**src/rtl/imem_loader.sv**
```systemverilog
// imem_loader: boot/reload controller that streams a program image into the
// core's instruction memory and holds the core in reset until the image has
// been written and a fixed hold window has elapsed.
//
// Ports:
//   clk, rst        clock and synchronous active-high reset
//   load_start      single-cycle load request; load_len sampled with it
//   load_len        payload length in words (1 .. 2^ADDR_WIDTH)
//   s_valid/s_data  input word stream, s_ready is the accept strobe
//   imem_wr_en      imem write strobe, with imem_addr / imem_data_in
//   core_rst        reset to the core, active high
//   busy            high in LOAD, CHECK and HOLD
//   done            one-cycle pulse when core_rst is released after a load
//   error           sticky; cleared by rst or an accepted load_start
//
// Optional feature macro: IMEM_LOADER_CHECKSUM_EN. When defined, one extra
// stream word after the payload is taken as a modulo-2^DATA_WIDTH checksum of
// the payload; a mismatch flags error and returns to BOOT.
module imem_loader #(
  parameter int unsigned ADDR_WIDTH = 10,
  parameter int unsigned DATA_WIDTH = 32,
  parameter int unsigned RESET_HOLD = 4
) (
  input  logic                  clk,
  input  logic                  rst,
  input  logic                  load_start,
  input  logic [ADDR_WIDTH:0]   load_len,
  input  logic                  s_valid,
  input  logic [DATA_WIDTH-1:0] s_data,
  output logic                  s_ready,
  output logic                  imem_wr_en,
  output logic [ADDR_WIDTH-1:0] imem_addr,
  output logic [DATA_WIDTH-1:0] imem_data_in,
  output logic                  core_rst,
  output logic                  busy,
  output logic                  done,
  output logic                  error
);

  localparam int unsigned HoldW = (RESET_HOLD > 1) ? $clog2(RESET_HOLD) : 1;
  localparam logic [HoldW-1:0] HoldLast = HoldW'(RESET_HOLD - 1);
  // Largest legal length is exactly 2^ADDR_WIDTH (fills the whole memory).
  localparam logic [ADDR_WIDTH:0] MaxLen = {1'b1, {ADDR_WIDTH{1'b0}}};

  typedef enum logic [2:0] {
    StBoot,
    StLoad,
`ifdef IMEM_LOADER_CHECKSUM_EN
    StCheck,
`endif
    StHold,
    StRun
  } state_e;

  state_e                state_q, state_d;
  logic [ADDR_WIDTH:0]   cnt_q, cnt_d;
  logic [ADDR_WIDTH:0]   len_q, len_d;
  logic [HoldW-1:0]      hold_q, hold_d;
  logic                  wr_q, wr_d;
  logic [ADDR_WIDTH-1:0] addr_q, addr_d;
  logic [DATA_WIDTH-1:0] data_q, data_d;
  logic                  err_q, err_d;
  logic                  done_q, done_d;
  logic                  core_rst_q, core_rst_d;
`ifdef IMEM_LOADER_CHECKSUM_EN
  logic [DATA_WIDTH-1:0] sum_q, sum_d;
`endif

  logic len_ok;
  logic last_word;
  logic hs;

  assign len_ok    = (load_len != '0) && (load_len <= MaxLen);
  assign last_word = (cnt_q == len_q - 1'b1);
  assign hs        = s_valid && s_ready;

  always_comb begin
    state_d = state_q;
    cnt_d   = cnt_q;
    len_d   = len_q;
    hold_d  = hold_q;
    wr_d    = 1'b0;
    addr_d  = addr_q;
    data_d  = data_q;
    err_d   = err_q;
    done_d  = 1'b0;
`ifdef IMEM_LOADER_CHECKSUM_EN
    sum_d   = sum_q;
    s_ready = (state_q == StLoad) || (state_q == StCheck);
`else
    s_ready = (state_q == StLoad);
`endif

    unique case (state_q)
      StBoot, StRun: begin
        if (load_start) begin
          if (len_ok) begin
            len_d   = load_len;
            cnt_d   = '0;
            err_d   = 1'b0;
`ifdef IMEM_LOADER_CHECKSUM_EN
            sum_d   = '0;
`endif
            state_d = StLoad;
          end else begin
            // Bad length: flag it and park the core in reset.
            err_d   = 1'b1;
            state_d = StBoot;
          end
        end
      end
      StLoad: begin
        if (hs) begin
          wr_d   = 1'b1;
          addr_d = cnt_q[ADDR_WIDTH-1:0];
          data_d = s_data;
          cnt_d  = cnt_q + 1'b1;
`ifdef IMEM_LOADER_CHECKSUM_EN
          sum_d  = sum_q + s_data;
`endif
          if (last_word) begin
            hold_d  = '0;
`ifdef IMEM_LOADER_CHECKSUM_EN
            state_d = StCheck;
`else
            state_d = StHold;
`endif
          end
        end
      end
`ifdef IMEM_LOADER_CHECKSUM_EN
      StCheck: begin
        // Checksum word is consumed but never written to imem.
        if (hs) begin
          if (s_data == sum_q) begin
            hold_d  = '0;
            state_d = StHold;
          end else begin
            err_d   = 1'b1;
            state_d = StBoot;
          end
        end
      end
`endif
      StHold: begin
        if (hold_q == HoldLast) begin
          state_d = StRun;
          done_d  = 1'b1;
        end else begin
          hold_d = hold_q + 1'b1;
        end
      end
      default: state_d = StBoot;
    endcase

    // Core runs only in RUN; registering from state_d gives the one-cycle
    // delayed assertion after an accepted load_start.
    core_rst_d = (state_d != StRun);
  end

  always_ff @(posedge clk) begin
    if (rst) begin
      state_q    <= StBoot;
      cnt_q      <= '0;
      len_q      <= '0;
      hold_q     <= '0;
      wr_q       <= 1'b0;
      addr_q     <= '0;
      data_q     <= '0;
      err_q      <= 1'b0;
      done_q     <= 1'b0;
      core_rst_q <= 1'b1;
`ifdef IMEM_LOADER_CHECKSUM_EN
      sum_q      <= '0;
`endif
    end else begin
      state_q    <= state_d;
      cnt_q      <= cnt_d;
      len_q      <= len_d;
      hold_q     <= hold_d;
      wr_q       <= wr_d;
      addr_q     <= addr_d;
      data_q     <= data_d;
      err_q      <= err_d;
      done_q     <= done_d;
      core_rst_q <= core_rst_d;
`ifdef IMEM_LOADER_CHECKSUM_EN
      sum_q      <= sum_d;
`endif
    end
  end

  assign imem_wr_en   = wr_q;
  assign imem_addr    = addr_q;
  assign imem_data_in = data_q;
  assign core_rst     = core_rst_q;
  assign done         = done_q;
  assign error        = err_q;
`ifdef IMEM_LOADER_CHECKSUM_EN
  assign busy = (state_q == StLoad) || (state_q == StCheck) || (state_q == StHold);
`else
  assign busy = (state_q == StLoad) || (state_q == StHold);
`endif

endmodule

```
**config.mk**
```make
export PLATFORM = ihp-sg13g2
export DESIGN_NAME = imem_loader
export DESIGN_NICKNAME = d
export VERILOG_FILES = /design/src/rtl/imem_loader.sv
export SDC_FILE = /design/constraint.sdc
export NUM_CORES = 1
export LEC_CHECK = 0
export BUFFER_PORTS_ARGS = -buffer_cell sg13g2_buf_2
export CAP_MARGIN = 15
export CORE_MARGIN = 24
export CORE_UTILIZATION = 55
export CTS_CLUSTER_DIAMETER = 80
export DETAILED_ROUTE_END_ITERATION = 10
export GPL_ROUTABILITY_DRIVEN = 0
export HOLD_SLACK_MARGIN = 0.1
export PLACE_DENSITY = 0.88
export SLEW_MARGIN = 10
export SYNTH_ARGS = -nofsm -noshare
export SYNTH_HDL_FRONTEND = slang
export SYNTH_SLANG_ARGS = --single-unit
```
**constraint.sdc**
```tcl
create_clock -name clk -period 3.7 [get_ports clk]
set_input_delay 0.185 -clock clk [delete_from_list [all_inputs] [get_ports clk]]
set_output_delay 0.185 -clock clk [all_outputs]
set_load 0.05 [all_outputs]
```
Word level (Yosys, flattened, before mapping):

Cells that the tools add are included.
Widths: inputs -> output; s select.

* bitwise gates (word level): 2
* mux-type cells: 17
* equal/unequal tests: 11
* add/subtract/negate cells: 3
* magnitude comparators: 1
* reduce and logical (&&, ||, !) cells: 15

Operator list (number)
* $mux 11: 3
* $pmux 11 s2: 1
* $mux 3: 4
* $add 11x1->11 const B: 1
* $eq 11x11->1: 1
* $le 11x11->1 const B: 1
* $reduce_bool 11->1: 1
* $sub 11x1->11 const B: 1
* $pmux 3 s3: 1
* $reduce_and 4->1: 2
* $eq 3x2->1 const B: 2
* $mux 2: 3
* $ne 2x2->1 const B: 3
* $reduce_or 2->1: 3
* $mux 1: 4
* $ne 2x1->1 const B: 2
* $pmux 2 s2: 1
* $reduce_and 2->1: 2
* $reduce_bool 2->1: 2
* $eq 3x1->1 const B: 1
* $logic_not 3->1: 1
* $ne 3x2->1 const B: 1
* $reduce_and 3->1: 1
* $add 2x1->2 const B: 1
* other kinds (4): 6

* logic and storage cells: 59
* output and inout port bits: 48
* register bits: 73
* input bits: 47

Longest topological paths before layout:

Gate-level depths: netlist (run 1).

* depth after elaboration: 6
* mapped depth: 8
* depth with buffers taken out: 6

Worst setup path before layout (run 1):

OpenSTA, ideal clock, no wires.

* kind: reg-to-reg
* start point: register state_q[0]
* end point: register cnt_q[9]
* path buffers: 2
* library setup time: 0.122 ns
* slack: 2.137 ns
* data required time: 3.578 ns
* period minus slack after synthesis: 1.563 ns
* data arrival time: 1.441 ns
* cell stages (with the launch flop): 9
* path through: dfrbpq_1 -> nor2b_1 -> nand2_1 -> buf_2 -> a21oi_1 -> o21ai_1 -> buf_2 -> nor3_1 -> mux2_1

* cells in the longest elaborated chain, start to end: 4
* elaborated cells on any way between the ends: 11
* classes of those cells: eq/ne: 5; mux: 1; reduce/logical: 5

Ends and longest elaborated chain
* start, declared: line 55 `state_e state_q, state_d;`
* start signal, assigned: line 163 `state_q <= StBoot;`
* start signal, assigned: line 177 `state_q <= state_d;`
* $eq 3x1->1 *: line 91 `s_ready = (state_q == StLoad);`
* via s_ready: line 30 `output logic s_ready,`
* $logic_and 1x1->1: line 75 `assign hs = s_valid && s_ready;`
* $ne 2x1->1 (no source line)
* $reduce_and 4->1 (no source line)
* end signal, assigned: line 178 `cnt_q <= cnt_d;`
* end, declared: line 56 `logic [ADDR_WIDTH:0] cnt_q, cnt_d;`

Mark *: on every way through the listed nets, which the timed path passes. The rest lies on a longest branch.
A chain may end at the register's enable or synchronous reset.

Worst setup path in the final report (run 1):

* start point: input port load_len[4]
* end point: register len_q[3]

* cells in the longest elaborated chain, start to end: 3
* elaborated cells on any way between the ends: 4
* classes of those cells: order compare: 1; reduce/logical: 3

Ends and longest elaborated chain
* start, declared: line 27 `input logic [ADDR_WIDTH:0] load_len,`
* $le 11x11->1 or $reduce_bool 11->1 (tied branches): line 73 `assign len_ok = (load_len != '0) && (load_len <= MaxLen);`
* $logic_and 1x1->1 *: line 73
* $reduce_and 3->1 (no source line) *
* end signal, assigned: line 179 `len_q <= len_d;`
* end, declared: line 57 `logic [ADDR_WIDTH:0] len_q, len_d;`

Every way passes the cells marked *; elsewhere a longest branch is shown, timed or not.

==> impl_metrics.tcl, run 1 <==
set metrics [dict create \
    ioPinCount 95 \
    cts_made_buffers 17 \
    ys_warn_count 1 \
    relSlewSlack 0.877 \
    end_kind "flip-flop" \
    die_w_um 156 \
    rows 27 \
    ctsResizeCount 0 \
    hold_slack_ns 0.142 \
    clockBufferDepth 2 \
    grt_overflow 0 \
    grt_pass1_vias 3450 \
    ff2ff_path_depth 7 \
    grt_pass1_wl_um 22700 \
    wirelength_um 14700 \
    root_buffer "buf_4" \
    min_path_type "input pin to flip-flop" \
    dieArea_mm2 0.0243 \
    status "finished, violations left" \
    synth_area_mm2 0.00641 \
    ant_nets 0 \
    port_buffers 94 \
    utilization 0.822 \
    layout-drive-gt1-share 0.179 \
    rr_startpoint "state_q[0]" \
    clock-sinks 72 \
    first_iter_violations 363 \
    grt_setup_unrepaired "no" \
    ys_ff_latch 72 \
    grt_max_degree 17 \
    vias 3405 \
    syn_to_final_growth_pct 40.7 \
    r2r_slack_ns 2.03 \
    initial_utilization 0.584 \
    placed_area_mm2 0.00780 \
    hold_viol 0 \
    cts_tree "built" \
    avgSynthCellArea_um2 16.2 \
    peakVddDrop_v 0.00334 \
    reg2reg_to "len_q[3]" \
    post_drt_wl_per_cell_um 23.1 \
    critPathCapture "len_q[3]" \
    crit_start "load_len[4]" \
    cp.required_ns 3.91 \
    gr-usage-all-layers 0.0849 \
    power_density_mw_per_mm2 199 \
    skew_ns 0.00352 \
    final_common_cell "nand2_1" \
    antennaDiodeCount 0 \
    drc 0 \
    tns_ns 0 \
    leakage_uw 0.191 \
    dieHeight_um 156 \
    critPathLaunchType "input pin" \
    antenna_found_initial 0 \
    seq_area_frac_synth 0.550 \
    via_per_inst 5.34 \
    core_area_mm2 0.0110 \
    violations "max-fanout violations" \
    path_max_fanout 7 \
    tap_cells 0 \
    synthDistinctLibCells 30 \
    fin_crit_sh 0.528 \
    tightest_slew_ns 0.309 \
    drv_fanout 1 \
    clkTransAtPathRegs_ns 0.03 \
    fin_area_mm2 0.00902 \
    finalSetupViolCount 0 \
    clk_latency_ns 0.33 \
    htreeDepth 4 \
    hpwl_um 10600 \
    firstDrtPassIters 4 \
    nets 679 \
    slew_viol_final 0 \
    critical_path_class "input pin to flip-flop" \
    layout_common_cells "nand2_1 (118), buf_2 (94), dfrbpq_1 (72), tiehi (72), a21oi_1 (62)" \
    critPathArrivalTime_ns 2.16 \
    maxCapViolations 0 \
    min_period_ns 1.95 \
    fmax_mhz 512 \
    synthCells 396 \
]
flip-flops by register name (all words and copies together) (netlist names):
| name | flops |
|---|---|
| imem_data_in | 32 |
| cnt_q | 11 |
| len_q | 11 |
| imem_addr | 10 |
| hold_q | 2 |
| state_q | 2 |
| core_rst | 1 |
| done | 1 |
| error | 1 |
| imem_wr_en | 1 |
where the power goes:
part	switching [uW]	total (uW)	internal (uW)
logic	94.3	169	75.0
clock network	210	542	332
registers	10.3	1090	1080
how the worst min path moves through the flow:
stage,startpoint,cells past startpoint,endpoint
CTS,load_start,4,state_q[1]
finish,s_valid,4,state_q[1]
floorplan,hold_q[1],2,hold_q[1]
global placement,imem_data_in[3],2,imem_data_in[3]
global route,s_valid,4,state_q[1]
detailed placement,imem_data_in[12],2,imem_data_in[12]
critical path, stage by stage:
cell and delay, ns:
dlygate4sd3_1 0.36, buf_2 0.09, nor4_2 0.18, nand3_1 0.28
xnor2_1 0.21, nor2_2 0.15, buf_1 0.18, nand2_1 0.09
a21oi_1 0.07, dlygate4sd3_1 0.38
cells by family after synthesis:
logic type	share of synthesized area
xor+xnor	0.0340
compound gates	0.120
other cells	0.00113
simple gates	0.243
buf+inv	0.0323
mux	0.0198
flops	0.550
synthesized netlist by cell type, drive strengths merged:
cell | count | share of area
mux2 | 7 | 0.020
nor2b | 8 | 0.011
nand4 | 3 | 0.0051
and2 | 7 | 0.0099
a21o | 2 | 0.0040
nor3 | 6 | 0.0085
xor2 | 6 | 0.014
o21ai | 12 | 0.017
and4 | 1 | 0.0023
dfrbpq | 72 | 0.55
nor2 | 18 | 0.021
nand3b | 4 | 0.0079
a221oi | 2 | 0.0045
or4 | 2 | 0.0045
nand2 | 118 | 0.13
tiehi | 1 | 0.0011
nor4 | 6 | 0.014
nand2b | 3 | 0.0042
buf | 21 | 0.025
a22oi | 4 | 0.0068
or3 | 3 | 0.0059
inv | 9 | 0.0076
nand3 | 6 | 0.0085
and3 | 1 | 0.0020
xnor2 | 9 | 0.020
a21oi | 62 | 0.088
or2 | 3 | 0.0042
cell type report:
class	count	area (um^2)
tie	72	523
clock buffer	17	392
fill	408	1950
inverter	9	49.0
sequential	72	3530
timing repair buffer	167	1820
clock inverter	8	43.5
multi-input combinational	293	2670
metal layers:
| metal | up-vias | share of wire | wire (um) | global-route usage |
|---|---|---|---|---|
| Metal1 | 1786 | - | - | - |
| Metal2 | 1494 | 0.56 | 8250 | 0.233 |
| Metal3 | 119 | 0.39 | 5700 | 0.117 |
| Metal4 | 6 | 0.050 | 738 | 0.00396 |
| Metal5 | - | 0.0026 | 38 | 0 |
per-stage QoR:
| step | total power [uW] | setup WS, ns | std cells |
|---|---|---|---|
| 2_1_floorplan | 1180 | 2.14 | 467 |
| 3_3_place_gp | 1230 | 2.20 | 565 |
| 3_5_place_dp | 1230 | 2.06 | 565 |
| 4_1_cts | 1800 | 1.81 | 637 |
| 5_1_grt | 1860 | 1.65 | 638 |
| 6_report | 1800 | 1.75 | 638 |
what timing repair did:
action                                 4_1_cts  5_1_grt
hold buffers                                47        1
endpoints found under the hold margin       43        1
setup buffers                                0        0
Note: power is estimated with default switching activity, not from simulation.
==> run 2, diff against run 1 <==
--- a/config.mk
+++ b/config.mk
@@ -8,12 +8,12 @@
 export BUFFER_PORTS_ARGS = -buffer_cell sg13g2_buf_2
 export CAP_MARGIN = 15
 export CORE_MARGIN = 24
-export CORE_UTILIZATION = 55
+export CORE_UTILIZATION = 49
 export CTS_CLUSTER_DIAMETER = 80
 export DETAILED_ROUTE_END_ITERATION = 10
 export GPL_ROUTABILITY_DRIVEN = 0
 export HOLD_SLACK_MARGIN = 0.1
-export PLACE_DENSITY = 0.88
+export PLACE_DENSITY = 0.83
 export SLEW_MARGIN = 10
 export SYNTH_ARGS = -nofsm -noshare
 export SYNTH_HDL_FRONTEND = slang
==> constraint.sdc (replaced) <==
create_clock -name clk -period 1.6 [get_ports clk]
set_input_delay 0.08 -clock clk [delete_from_list [all_inputs] [get_ports clk]]
set_output_delay 0.08 -clock clk [all_outputs]
set_load 0.05 [all_outputs]
==> run 2 against run 1 <==
Net effect:
- the run still ends with max-fanout violations unresolved
- clock skew is 0.0013 ns higher
- utilization fell by 10 points
- routed wire length fell by 1.2%
- flip-flop and latch count did not move
- final cell count grew 0.16%
- setup slack got worse by 1.6 ns
- die area rose by 8.4%
- worst hold slack better by 0.076 ns
- global-route usage shrank 0.91 points
- sequential share of layout area about the same
- register-to-register slack got worse by 1.9 ns
==> impl_metrics.tcl, run 2 (synthesized netlist as in run 1, its figures left out) <==
set metrics [dict create \
    crit_chain "nor2b_1 > nand2_1 > a21oi_1 > o21ai_1 > buf_1 > or3_1 > a21oi_1" \
    crit_family "simple AND/OR/NAND/NOR gates" \
    cp.buffers_inverters 1 \
    grt_setup_unrepaired "no" \
    dieHeight_um 162 \
    critPathLaunchType "flip-flop" \
    rows 29 \
    cp.required_ns 1.80 \
    fin_crit_sh 0.898 \
    critPathArrivalTime_ns 1.63 \
    wl_metal3_um 5670 \
    post_drt_wl_per_cell_um 22.8 \
    tap_cells 0 \
    first_iter_violations 186 \
    cp_slowest_cell "dfrbpq_1" \
    power_density_mw_per_mm2 463 \
    cts_tree "built" \
    crit_path_frequent_cell "a21oi_1" \
    hpwl_um 10600 \
    cts_made_buffers 17 \
    root_buffer "buf_4" \
    dieArea_mm2 0.0264 \
    fill_cells 587 \
    core_area_mm2 0.0125 \
    clockBufferDepth 2 \
    drt-metal2-wl_um 8450 \
    gr-usage-all-layers 0.0758 \
    r2r_slack_ns 0.16 \
    min_to "len_q[3]" \
    ff2ff_path_depth 7 \
    syn_to_final_growth_pct 40.7 \
    ctsResizeCount 0 \
    clkTransAtPathRegs_ns 0.04 \
    grt_max_degree 17 \
    finalSetupViolCount 0 \
    min_period_ns 1.44 \
    clock-sinks 72 \
    hold_depth 5 \
    largest_reg_flops 32 \
    drv_fanout 1 \
    drc 0 \
    ant_nets 0 \
    htreeDepth 4 \
    routed-wl-metal4_um 420 \
    path_max_fanout 6 \
    final_common_cell "nand2_1" \
    status "finished, violations left" \
    leakage_uw 0.274 \
    totalPowerFinal_uw 4180 \
    fmax_mhz 696 \
    firstDrtPassIters 4 \
    min_path_type "input pin to flip-flop" \
    grt_pass1_vias 3369 \
    slew_viol_final 0 \
    initial_utilization 0.512 \
    die_w_um 162 \
    vias 3346 \
    hold_viol 0 \
    tightest_slew_ns 0.331 \
    post-place-ws_ns 0.174 \
    worstHoldStart "load_len[10]" \
    critical_path_class "flip-flop to flip-flop" \
    grt_overflow 0 \
    worst_slack_ns 0.164 \
    via_per_inst 5.24 \
    port_buffers 94 \
    violations "max-fanout violations" \
    clk_latency_ns 0.33 \
    grt_pass1_wl_um 22400 \
    rr_startpoint "state_q[0]" \
    layout_common_cells "nand2_1 (118), buf_2 (94), dfrbpq_1 (72), tiehi (72), a21oi_1 (62)" \
    antenna_found_initial 0 \
    wirelength_um 14500 \
    reg2reg_to "cnt_q[7]" \
    nets 680 \
    maxCapViolations 0 \
    ioPinCount 95 \
    antennaDiodeCount 0 \
    end_kind "flip-flop" \
    critical_path.max_stage_delay_ns 0.24 \
    peakVddDrop_v 0.00606 \
    layout-drive-gt1-share 0.180 \
    tns_ns 0 \
    skew_ns 0.00481 \
    relSlewSlack 0.868 \
]
run 2: tightest hold or removal path: stages:
cell and delay [ns]:
buf_2 0.08, xnor2_1 0.15, nor2_2 0.10, nand2_1 0.05
a21oi_1 0.05
run 2: worst max path at each step:
| stage | from | end | depth (start not counted) |
|---|---|---|---|
| global placement | load_len[4] | cnt_q[7] | 8 |
| floorplan | state_q[0] | cnt_q[9] | 8 |
| detailed placement | load_len[4] | cnt_q[7] | 8 |
| global route | state_q[0] | cnt_q[6] | 7 |
| CTS | load_len[4] | cnt_q[5] | 8 |
| finish | state_q[0] | cnt_q[7] | 7 |
run 2: power breakdown:
group	internal (uW)	switching, uW
Clock	767	510
Combinational	171	216
Sequential	2490	24.0
Total	3430	750
run 2: area by class of cell:
type / count / area (um^2) / area share
Timing Repair Buffer: 168 / 1810 / 0.201
Clock inverter: 8 / 43.5 / 0.00483
Clock buffer: 17 / 392 / 0.0435
Inverter: 9 / 49.0 / 0.00543
Sequential cell: 72 / 3530 / 0.391
Tie cell: 72 / 523 / 0.0579
Multi-Input combinational cell: 293 / 2670 / 0.296
run 2: layer usage:
layer | part of all wire | track usage
Metal2 | 0.58 | 0.206
Metal3 | 0.39 | 0.107
Metal4 | 0.029 | 0.00120
Metal5 | 0 | 0
run 2: what timing repair did:
action                                  CTS  global route
endpoints found under the setup margin    0             2
setup buffers                             0             1
endpoints found under the hold margin    49             0
hold buffers                             46             0
run 2: per-stage QoR:
step	utilization	cell area, um^2	hold WS [ns]	std cells
after global routing	0.720	9020	0.242	639
after detailed placement	0.624	7820	0.255	567
after floorplan	-	6930	0.186	467
after global placement	0.624	7820	0.250	567
after CTS	0.719	9000	0.197	638
final	0.720	9020	0.218	639
==> run 3, diff against run 2 <==
--- a/config.mk
+++ b/config.mk
@@ -8,12 +8,13 @@
 export BUFFER_PORTS_ARGS = -buffer_cell sg13g2_buf_2
 export CAP_MARGIN = 15
 export CORE_MARGIN = 24
-export CORE_UTILIZATION = 49
+export CORE_UTILIZATION = 55
 export CTS_CLUSTER_DIAMETER = 80
 export DETAILED_ROUTE_END_ITERATION = 10
 export GPL_ROUTABILITY_DRIVEN = 0
 export HOLD_SLACK_MARGIN = 0.1
-export PLACE_DENSITY = 0.83
+export PLACE_DENSITY = 0.88
+export RECOVER_POWER = 50
 export SLEW_MARGIN = 10
 export SYNTH_ARGS = -nofsm -noshare
 export SYNTH_HDL_FRONTEND = slang
==> constraint.sdc (replaced) <==
create_clock -name clk -period 1.7 [get_ports clk]
set_input_delay 0.085 -clock clk [delete_from_list [all_inputs] [get_ports clk]]
set_output_delay 0.085 -clock clk [all_outputs]
set_load 0.05 [all_outputs]
==> run 3 against run 2 <==
Net effect:
- the flow still finishes with violations (max-fanout violations)
- register-to-register slack improved by 0.06 ns
- global-route usage rose by 1.1 points
- power fell by 6.4%
- routed wire length rose by 3.7%
- clock power fell by 7%
- clock-buffer cell count did not move
- critical path type is now input pin to flip-flop
==> impl_metrics.tcl, run 3 (synthesized netlist as in run 1, its figures left out) <==
set metrics [dict create \
    post_drt_wl_per_cell_um 23.5 \
    firstDrtPassIters 4 \
    swShare 0.177 \
    grt_setup_unrepaired "no" \
    utilization 0.815 \
    regArea_mm2 0.00353 \
    peakVddDrop_v 0.00599 \
    htreeDepth 4 \
    clock-sinks 72 \
    min_path_type "input pin to flip-flop" \
    drv_fanout 1 \
    finalSetupViolCount 0 \
    grt_pass1_vias 3469 \
    grt_max_degree 17 \
    dieArea_mm2 0.0243 \
    clockBufferDepth 2 \
    rows 27 \
    die_w_um 156 \
    critPathLaunchType "input pin" \
    critical_path_class "input pin to flip-flop" \
    ff2ff_path_depth 6 \
    ctsResizeCount 0 \
    via_per_inst 5.45 \
    final_common_cell "nand2_1" \
    maxCapViolations 0 \
    nets 682 \
    multi_input_area_mm2 0.00267 \
    gr-usage-all-layers 0.0866 \
    hold_viol 0 \
    ioPinCount 95 \
    cts_made_buffers 17 \
    dieHeight_um 156 \
    slew_viol_final 0 \
    p_sw_uw 691 \
    critPathCapture "len_q[2]" \
    end_kind "flip-flop" \
    r2r_slack_ns 0.22 \
    placed_cells 568 \
    wirelength_um 15100 \
    critPathArrivalTime_ns 1.84 \
    grt_pass1_wl_um 23300 \
    initial_utilization 0.584 \
    antenna_found_initial 0 \
    port_buffers 94 \
    antennaDiodeCount 0 \
    tap_cells 0 \
    placed_area_mm2 0.00782 \
    layout.cells.non_filler 641 \
    ant_nets 0 \
    core_area_mm2 0.0110 \
    fmax_mhz 614 \
    violations "max-fanout violations" \
    fill_cells 455 \
    cts_tree "built" \
    crit_start "load_len[0]" \
    pwr-share-clk 0.303 \
    p_comb_frac 0.092 \
    leakage_uw 0.183 \
    layout_common_cells "nand2_1 (118), buf_1 (77), dfrbpq_1 (72), tiehi (72), a21oi_1 (62)" \
    largest_reg_flops 32 \
    tightest_slew_ns 0.379 \
    reg2reg_to "len_q[2]" \
    root_buffer "buf_4" \
    vias 3491 \
    fin_area_mm2 0.00894 \
    syn_to_final_growth_pct 39.5 \
    internal_power_uw 3220 \
    grt_overflow 0 \
    tns_ns 0 \
    first_iter_violations 221 \
    fin_crit_sh 0.958 \
    cp.required_ns 1.91 \
    status "finished, violations left" \
    power_density_mw_per_mm2 437 \
    rr_startpoint "state_q[0]" \
    skew_ns 0.00344 \
    path_max_fanout 7 \
    clkTransAtPathRegs_ns 0.04 \
    drc 0 \
    seq_power_share 0.605 \
    relSlewSlack 0.849 \
    layout-drive-gt1-share 0.105 \
    hpwl_um 10700 \
    min_period_ns 1.63 \
    clk_latency_ns 0.33 \
]
run 3: cell types whose count changed in the layout (fill, tap and decap cells not counted):
cell and change:
buf_1 +50, buf_2 -48
run 3: per-stage QoR:
stage / hold slack, ns / power, uW / setup slack, ns
6_report: 0.243 / 3910 / 0.0710
5_1_grt: 0.242 / 4050 / 0.000131
4_1_cts: 0.181 / 3930 / 0.0449
3_5_place_dp: 0.261 / 2680 / 0.189
3_3_place_gp: 0.256 / 2670 / 0.298
2_1_floorplan: 0.191 / 2570 / 0.137
run 3: critical path, stage by stage:
cell           delay [ns]
dlygate4sd3_1        0.36
buf_2                0.09
nor4_2               0.18
nand3_1              0.12
buf_4                0.11
xor2_1               0.14
nand2_1              0.21
nand2_1              0.09
a21oi_1              0.07
dlygate4sd3_1        0.38
run 3: cell type report:
| class | count | share of cell area |
|---|---|---|
| sequential | 72 | 0.394 |
| clock buffer | 17 | 0.0438 |
| tie | 72 | 0.0584 |
| inverter | 9 | 0.00548 |
| timing repair buffer | 170 | 0.195 |
| multi-input combinational | 293 | 0.298 |
| clock inverter | 8 | 0.00487 |
run 3: worst min path at each step:
| stage | startpoint | endpoint | slack, ns | cells after the start |
|---|---|---|---|---|
| after detailed placement | s_data[18] | imem_data_in[18] | 0.26 | 3 |
| after global placement | s_data[12] | imem_data_in[12] | 0.26 | 3 |
| after global routing | load_len[2] | len_q[10] | 0.24 | 7 |
| after floorplan | s_data[0] | imem_data_in[0] | 0.19 | 2 |
| after CTS | load_len[2] | len_q[10] | 0.18 | 6 |
| final | load_len[2] | len_q[10] | 0.24 | 7 |
run 3: metal layers:
layer / routed length, um / up-vias / track usage
Metal1: - / 1793 / -
Metal3: 5850 / 120 / 0.120
Metal5: 0 / - / 0
Metal4: 693 / 0 / 0.00283
Metal2: 8540 / 1578 / 0.238
run 3: repair_timing:
action,4_1_cts,5_1_grt
hold buffers,46,0
hold endpoints to repair,48,0
endpoints found under the setup margin,0,1
setup buffers,0,2
run 3: power by group through the flow:
stage          Clock, uW  Combinational [uW]  Sequential [uW]
5_1_grt             1290                 393             2370
6_report            1190                 360             2370
3_3_place_gp           0                 284             2390
3_5_place_dp           0                 290             2390
2_1_floorplan          0                 145             2430
4_1_cts             1210                 355             2360
